**src/rtl/morse_key_timer.sv**
```systemverilog
// morse_key_timer
//
// Times presses and releases of a debounced Morse key and turns them into a
// stream of symbols: dot, dash, letter end and word end. Time is measured in
// units of DIV_COUNT clock cycles; the unit grid restarts at every key edge so
// mark and space lengths are measured from the edge itself.
//
// Ports
//   CLK        system clock, rising edge active
//   RST_N      asynchronous active-low reset
//   enable     1 = run timing, 0 = hold timing idle (output buffer still runs)
//   key        debounced key, 1 = pressed
//   sym_valid  output buffer holds an undelivered symbol
//   sym_ready  consumer accepts the buffered symbol
//   sym_code   00 dot, 01 dash, 10 letter end, 11 word end
//   tick       one-cycle pulse at each time-unit boundary
//   overflow   sticky: a symbol was dropped because the buffer was full
//   state      debug view of the FSM: 00 IDLE, 01 MARK, 10 SPACE
//
// Handshake: a symbol transfers in any cycle where sym_valid and sym_ready
// are both 1. While sym_valid=1 and sym_ready=0, sym_valid and sym_code hold
// steady. A new symbol produced in the accept cycle replaces the accepted
// one; a new symbol produced while the buffer is full and not being accepted
// is dropped and sets overflow.

module morse_key_timer #(
    parameter int unsigned DIV_COUNT  = 50,
    parameter int unsigned DOT_MAX    = 2,
    parameter int unsigned LETTER_GAP = 3,
    parameter int unsigned WORD_GAP   = 7
) (
    input  logic       CLK,
    input  logic       RST_N,
    input  logic       enable,
    input  logic       key,
    output logic       sym_valid,
    input  logic       sym_ready,
    output logic [1:0] sym_code,
    output logic       tick,
    output logic       overflow,
    output logic [1:0] state
);

    typedef enum logic [1:0] {
        ST_IDLE  = 2'b00,
        ST_MARK  = 2'b01,
        ST_SPACE = 2'b10
    } state_t;

    localparam logic [15:0] DIV_LAST  = 16'(DIV_COUNT - 1);
    localparam logic [7:0]  DOT_LIM   = 8'(DOT_MAX);
    localparam logic [7:0]  LETTER_U  = 8'(LETTER_GAP);
    localparam logic [7:0]  WORD_U    = 8'(WORD_GAP);
    localparam logic [7:0]  UNITS_MAX = 8'hFF;

    localparam logic [1:0] SYM_DOT    = 2'b00;
    localparam logic [1:0] SYM_DASH   = 2'b01;
    localparam logic [1:0] SYM_LETTER = 2'b10;
    localparam logic [1:0] SYM_WORD   = 2'b11;

    state_t      cur_state;
    state_t      next_state;
    logic [15:0] pre_count;
    logic [7:0]  units;
    logic [7:0]  units_now;
    logic        key_d;
    logic        rise;
    logic        fall;
    logic        key_edge;
    logic        emit;
    logic [1:0]  emit_code;

    assign rise     = key & ~key_d;
    assign fall     = ~key & key_d;
    assign key_edge = rise | fall;

    assign tick  = enable && (pre_count == DIV_LAST);
    assign state = cur_state;

    // Unit count including a boundary that lands in this very cycle. A mark
    // released on the cycle that completes its Nth unit counts as N units,
    // and a gap is recognised on the tick that brings it to its length.
    assign units_now = (tick && (units != UNITS_MAX)) ? units + 8'd1 : units;

    // Prescaler, unit counter, key history and state register.
    always_ff @(posedge CLK or negedge RST_N) begin
        if (!RST_N) begin
            key_d     <= 1'b0;
            pre_count <= 16'd0;
            units     <= 8'd0;
            cur_state <= ST_IDLE;
        end else begin
            key_d <= key;

            if (!enable || key_edge || tick) begin
                pre_count <= 16'd0;
            end else begin
                pre_count <= pre_count + 16'd1;
            end

            if (!enable || key_edge) begin
                units <= 8'd0;
            end else begin
                units <= units_now;
            end

            cur_state <= next_state;
        end
    end

    // Next-state and symbol generation.
    always_comb begin
        next_state = cur_state;
        emit       = 1'b0;
        emit_code  = SYM_DOT;

        if (!enable) begin
            next_state = ST_IDLE;
        end else begin
            case (cur_state)
                ST_IDLE: begin
                    if (rise) begin
                        next_state = ST_MARK;
                    end
                end
                ST_MARK: begin
                    if (fall) begin
                        emit       = 1'b1;
                        emit_code  = (units_now < DOT_LIM) ? SYM_DOT : SYM_DASH;
                        next_state = ST_SPACE;
                    end
                end
                ST_SPACE: begin
                    if (rise) begin
                        next_state = ST_MARK;
                    end else if (tick && (units != WORD_U) && (units_now == WORD_U)) begin
                        emit       = 1'b1;
                        emit_code  = SYM_WORD;
                        next_state = ST_IDLE;
                    end else if (tick && (units != LETTER_U) && (units_now == LETTER_U)) begin
                        // units only grows during a space, so this fires once.
                        emit      = 1'b1;
                        emit_code = SYM_LETTER;
                    end
                end
                default: begin
                    next_state = ST_IDLE;
                end
            endcase
        end
    end

    // One-entry output buffer with sticky overflow.
    always_ff @(posedge CLK or negedge RST_N) begin
        if (!RST_N) begin
            sym_valid <= 1'b0;
            sym_code  <= SYM_DOT;
            overflow  <= 1'b0;
        end else begin
            if (emit) begin
                if (!sym_valid || sym_ready) begin
                    sym_valid <= 1'b1;
                    sym_code  <= emit_code;
                end else begin
                    overflow <= 1'b1;
                end
            end else if (sym_valid && sym_ready) begin
                sym_valid <= 1'b0;
            end
        end
    end

endmodule

```
**config.mk**
```make
export PLATFORM = ihp-sg13g2
export DESIGN_NAME = morse_key_timer
export DESIGN_NICKNAME = d
export VERILOG_FILES = /design/src/rtl/morse_key_timer.sv
export SDC_FILE = /design/constraint.sdc
export NUM_CORES = 1
export LEC_CHECK = 0
export BUFFER_PORTS_ARGS = -buffer_cell sg13g2_buf_2
export CAP_MARGIN = 20
export CORE_MARGIN = 20
export CORE_UTILIZATION = 35
export CTS_CLUSTER_DIAMETER = 40
export DETAILED_ROUTE_END_ITERATION = 12
export SLEW_MARGIN = 20
export SYNTH_ARGS = -nofsm -noshare
export SYNTH_HDL_FRONTEND = slang
export SYNTH_SLANG_ARGS = --single-unit
```
**constraint.sdc**
```tcl
create_clock -name CLK -period 1.5 [get_ports CLK]
set_input_delay 0.15 -clock CLK [delete_from_list [all_inputs] [get_ports CLK]]
set_output_delay 0.15 -clock CLK [all_outputs]
set_load 0.1 [all_outputs]
```
==> results of run 1 <==
==> area by class of cell <==
type | count | share of cell area
Clock buffer | 15 | 0.0537
Clock inverter | 1 | 0.00168
Timing Repair Buffer | 25 | 0.0638
Inverter | 9 | 0.0151
Multi-Input combinational cell | 128 | 0.395
Sequential cell | 31 | 0.471
==> routing by layer <==
layer | part of all wire | GRT usage | wire length, um | up-vias
Metal1 | - | - | - | 679
Metal2 | 0.55 | 0.103 | 2460 | 556
Metal3 | 0.42 | 0.0560 | 1890 | 26
Metal4 | 0.029 | 0.00302 | 130 | 2
Metal5 | 0.0011 | 0 | 5 | -
==> worst max-delay path, cell delays in order, from the launching register on <==
cell and delay [ns]:
dfrbpq_2 0.21, nor4_2 0.15, nand3_1 0.20, nor3_2 0.23, buf_4 0.24
==> cell usage in the layout, fill, tap and decap left out <==
| cell | netlist | layout |
|---|---|---|
| nor2_1 | 31 | 31 |
| dfrbpq_1 | 31 | 27 |
| buf_1 | 1 | 20 |
| nand4_1 | 11 | 11 |
| nand2_1 | 11 | 11 |
| nand3_1 | 10 | 10 |
| inv_1 | 9 | 10 |
| buf_4 | 0 | 10 |
| buf_2 | 1 | 10 |
| xor2_1 | 9 | 9 |
| xnor2_1 | 9 | 9 |
| nor3_1 | 8 | 8 |
| a21oi_1 | 8 | 8 |
| nor2b_1 | 7 | 7 |
| nand2b_1 | 4 | 4 |
| dfrbpq_2 | 0 | 4 |
| nor4_2 | 3 | 3 |
| nor4_1 | 3 | 3 |
| o21ai_1 | 3 | 3 |
| and3_1 | 2 | 2 |
| and2_1 | 2 | 2 |
| nand3b_1 | 1 | 1 |
| nor3_2 | 1 | 1 |
| and2_2 | 1 | 1 |
| or2_1 | 1 | 1 |
| and4_1 | 1 | 1 |
| or3_2 | 1 | 1 |
| a21o_1 | 1 | 1 |
==> what timing repair did <==
| action | CTS | global route |
|---|---|---|
| endpoints found under the setup margin | 0 | 1 |
| setup buffers | 0 | 3 |
| resized for setup | 0 | 1 |
==> cells by family (layout without fill, tap and decap cells) <==
group,after synthesis,in the layout
and+or+nand+nor,98,98
xor gates and xnor gates,18,18
buffers and inverters,12,50
DFF,31,31
AOI/OAI and AO/OA,12,12
==> worst paths after layout <==
kind,slack [ns],from,endpoint,depth (start not counted)
hold / removal,0.03,key,key_d$_DFF_PN0_,1
hold reg to reg,0.28,overflow$_DFFE_PN0P_,overflow$_DFFE_PN0P_,1
setup reg to reg,0.11,pre_count[10]$_DFF_PN0_,units[7]$_DFF_PN0_,7
setup / recovery,0.1,pre_count[10]$_DFF_PN0_,tick,4
max in group asynchronous,0.89,RST_N,pre_count[1]$_DFF_PN0_,3
min in group asynchronous,0.17,RST_N,sym_code[1]$_DFFE_PN0P_,1
==> power breakdown <==
| group | internal [uW] | switching [uW] |
|---|---|---|
| sequential | 1130 | 7.92 |
| combinational | 23.7 | 73.3 |
| clock | 266 | 204 |
==> flip-flops by register name, indices dropped and copies added, names as in the netlist <==
name and count:
state 2, overflow 1, sym_valid 1, key_d 1
units 8, pre_count 16, sym_code 2
==> through the flow <==
step / instances / utilization
2_1_floorplan: 171 / -
3_3_place_gp: 190 / 0.387
3_5_place_dp: 190 / 0.387
4_1_cts: 206 / 0.410
5_1_grt: 209 / 0.413
6_report: 209 / 0.413
==> flow_summary.json, run 1 <==
{
  "final_max_slew_viol_count": 0,
  "yosysTopAreaCell": "dfrbpq_1",
  "synth_area_leaders": "dfrbpq_1 (53%), nor2_1 (7.8%), xnor2_1 (4.5%)",
  "antenna_found_initial": 0,
  "synthFlopType": "dfrbpq_1",
  "whs_ns": 0.0268,
  "cts_sinks": 31,
  "yosysTopAreaCellShare": 0.526,
  "irDropWorstVdd_mv": 2.10,
  "area_growth_pct": 12.2,
  "n_tap_cell": 0,
  "drt_wl_total_um": 4480,
  "yosysUniqueCellTypes": 27,
  "synth_compound_area_frac": 0.0389,
  "fin_tns_setup_ns": 0,
  "ff_latch_area_um2": 1530,
  "dieHeight_um": 131,
  "outcome": "finished, final reports clean",
  "core-area_um2": 7850,
  "drtIter0Drc": 58,
  "vias_per_cell": 6.04,
  "layout.nets": 209,
  "synthXorXnorAreaFrac": 0.0905,
  "hp-class": "in -> reg",
  "synth_top_cells_by_count": "dfrbpq_1 (31), nor2_1 (31), nand2_1 (11), nand4_1 (11), nand3_1 (10)",
  "cts_root_buf": "buf_4",
  "vias": 1263,
  "cts_made_buffers": 9,
  "tightestPinTransition_ns": 0.275,
  "cts.path.max_buffers": 2,
  "placed_area_um2": 3040,
  "final.setup_skew_ns": 0.00750,
  "cts_tree": "done",
  "end_kind": "primary output",
  "syn_area_um2": 2890,
  "nFillCells": 479,
  "p_per_area_nw_per_um2": 527,
  "fin_crit_ns": 1.40,
  "period_share": 0.935,
  "die_area_um2": 17100,
  "grt_util_all_layers": 0.0389,
  "start_kind": "register",
  "wl_per_cell_um": 21.5,
  "io_buffers": 11,
  "grt_pass1_vias": 1308,
  "crit_arrival_ns": 1.25,
  "grt_max_degree": 9,
  "grt_setup_unrepaired": "false",
  "finalSetupViolations": 0,
  "drc": 0,
  "synth_nets": 176,
  "fp.dieW_um": 131,
  "antenna_left": 0,
  "ioPinCount": 12,
  "rows": 23,
  "synth_seq_cells": 31,
  "yosys.area_share.simple": 0.314,
  "dp_slack_ns": 0.207,
  "final_area_um2": 3240,
  "muxShareOfSynthArea": 0,
  "grt_pass1_wl_um": 7320,
  "max_slew_margin": 0.890,
  "critPathMaxFanout": 5,
  "ys_warn_count": 1,
  "htreeDepth": 3,
  "clkTransAtPathRegs_ns": 0.04,
  "cts_hold_buf": 0,
  "yosysSeqAreaShare": 0.526,
  "postSynthAreaPerCell_um2": 16.9,
  "finalHoldViolCount": 0,
  "total_power_uw": 1710,
  "synth_comb_area_leader": "simple AND/OR/NAND/NOR gates",
  "drv_fanout": 0,
  "syn_inst": 171,
  "cap_violations": 0,
  "multi_input_area_um2": 1280,
  "routabilityCongestion": 0.485,
  "grt.overflow.total": 0,
  "diodes": 0,
  "start_util": 0.368,
  "max_freq_ghz": 0.713,
  "insertion_delay_ns": 0.22,
  "cp_data_required_time_ns": 1.35,
  "critPathKind": "reg -> out",
  "dr.pass1.iters": 4,
  "cellLeakagePower_uw": 0.301,
  "drive_gt1_frac": 0.144,
  "dp_hpwl_um": 3270,
  "worst_slack_ns": 0.0973
}
Power figures use the tool's default switching activity.
==> run 2: changes to the inputs <==
Settings changed: SETUP_SLACK_MARGIN set to 0.2.
==> run 2 against run 1 <==
  * Routed wire length rose by 1.7%
  * Largest cell class unchanged
  * Clock skew is 0.0011 ns lower
  * Critical endpoint is now units[5]$_DFF_PN0_
  * Sequential power hardly changed
  * Via count grew 2.9%
  * Largest power group unchanged
  * Hold slack worse by 0.0012 ns
  * Register-to-register slack gained 0.08 ns
  * Sequential cell count unchanged
  * Global-route usage rose by 0.11 points
==> flow_summary.json, run 2 (same netlist as run 1, synthesis figures left out) <==
{
  "outcome": "finished, final reports clean",
  "grt_setup_unrepaired": "true",
  "rows": 23,
  "area_growth_pct": 15.5,
  "cts.path.max_buffers": 2,
  "top_regs": "pre_count (16), units (8)",
  "critPathMaxFanout": 5,
  "dr.pass1.iters": 4,
  "crit_arrival_ns": 1.42,
  "cap_violations": 0,
  "cts_sinks": 31,
  "antenna_left": 0,
  "drive_gt1_frac": 0.150,
  "grt_max_degree": 9,
  "htreeDepth": 3,
  "mostFrequentLayoutCells": "nor2_1 (31), buf_1 (29), dfrbpq_1 (26)",
  "drtIter0Drc": 45,
  "clkTransAtPathRegs_ns": 0.04,
  "diodes": 0,
  "fin_tns_setup_ns": 0,
  "max_flop_register": "pre_count",
  "tightestPinTransition_ns": 0.245,
  "ff_latch_area_um2": 1530,
  "io_buffers": 11,
  "total_power_uw": 1710,
  "finalSetupViolations": 0,
  "dp_slack_ns": 0.182,
  "hp-class": "in -> reg",
  "n_tap_cell": 0,
  "end_kind": "register",
  "critPathKind": "reg -> reg",
  "dieHeight_um": 131,
  "final_common_cell": "nor2_1",
  "grt_util_all_layers": 0.0400,
  "grt_pass1_vias": 1336,
  "max_slew_margin": 0.902,
  "worst_slack_ns": 0.188,
  "drv_fanout": 0,
  "die_area_um2": 17100,
  "vias": 1299,
  "ioPinCount": 12,
  "fp.dieW_um": 131,
  "drt_wl_total_um": 4560,
  "largest_reg_flops": 16,
  "start_kind": "register",
  "final_max_slew_viol_count": 0,
  "insertion_delay_ns": 0.22,
  "irDropWorstVdd_mv": 2.38,
  "cellLeakagePower_uw": 0.294,
  "whs_ns": 0.0257,
  "finalHoldViolCount": 0,
  "multi_input_area_um2": 1280,
  "vias_per_cell": 5.90,
  "wl_per_cell_um": 20.7,
  "cp_data_required_time_ns": 1.60,
  "period_share": 0.875,
  "grt_pass1_wl_um": 7630,
  "fin_crit_ns": 1.31,
  "cts_tree": "done",
  "cts_root_buf": "buf_4",
  "max_freq_ghz": 0.762,
  "p_per_area_nw_per_um2": 513,
  "nFillCells": 489,
  "routabilityCongestion": 0.485,
  "drc": 0,
  "core-area_um2": 7850,
  "dp_hpwl_um": 3270,
  "antenna_found_initial": 0,
  "cts_made_buffers": 9,
  "grt.overflow.total": 0,
  "layout.nets": 220,
  "final.setup_skew_ns": 0.00636,
  "start_util": 0.368,
  "cts_hold_buf": 0
}
[run 2: critical path, cell delays in order, from the launching register on]
cell and delay, ns:
dfrbpq_2 0.21, nor4_2 0.13, nand4_1 0.12, buf_1 0.13, nor4_2 0.19, buf_1 0.13, nand3_1 0.11, xnor2_1 0.12
nor2_1 0.06
[run 2: repair_timing]
action / CTS / global route
endpoints found under the hold margin: 0 / 0
pin swaps: 4 / 9
gates resized for setup: 2 / 3
setup buffers: 6 / 7
endpoints found under the setup margin: 3 / 12
[run 2: final timing paths]
check	from	to	slack (ns)	depth (start not counted)
worst min-delay path	key	key_d$_DFF_PN0_	0.03	1
worst max-delay path	pre_count[6]$_DFF_PN0_	units[5]$_DFF_PN0_	0.19	8
max in group asynchronous	RST_N	pre_count[11]$_DFF_PN0_	1.03	2
worst max register to register	pre_count[6]$_DFF_PN0_	units[5]$_DFF_PN0_	0.19	8
worst min register to register	sym_code[0]$_DFFE_PN0P_	sym_code[0]$_DFFE_PN0P_	0.29	2
min in group asynchronous	RST_N	units[1]$_DFF_PN0_	0.17	1
[run 2: cell type report]
cell class / instances / share of cell area
Sequential cell: 31 / 0.458
Multi-Input combinational cell: 128 / 0.384
Timing Repair Buffer: 36 / 0.0897
Clock buffer: 15 / 0.0522
Inverter: 9 / 0.0147
Clock inverter: 1 / 0.00163
[run 2: power breakdown]
group,switching [uW],internal (uW),total [uW]
registers,7.01,1130,1140
clock network,204,266,470
logic,75.1,24.9,100
[run 2: layer usage]
layer,share of wire,wire (um),GRT usage,vias to the layer above
Metal3,0.42,1940,0.0613,13
Metal5,0,0,0,-
Metal1,-,-,-,706
Metal4,0.012,57,0,0
Metal2,0.56,2570,0.104,580
[run 2: through the flow]
stage / std cells / util / instance area, um^2
after floorplan: 171 / - / 2900
after global placement: 191 / 0.388 / 3040
after detailed placement: 191 / 0.388 / 3040
after CTS: 213 / 0.418 / 3280
after global routing: 220 / 0.425 / 3340
final: 220 / 0.425 / 3340
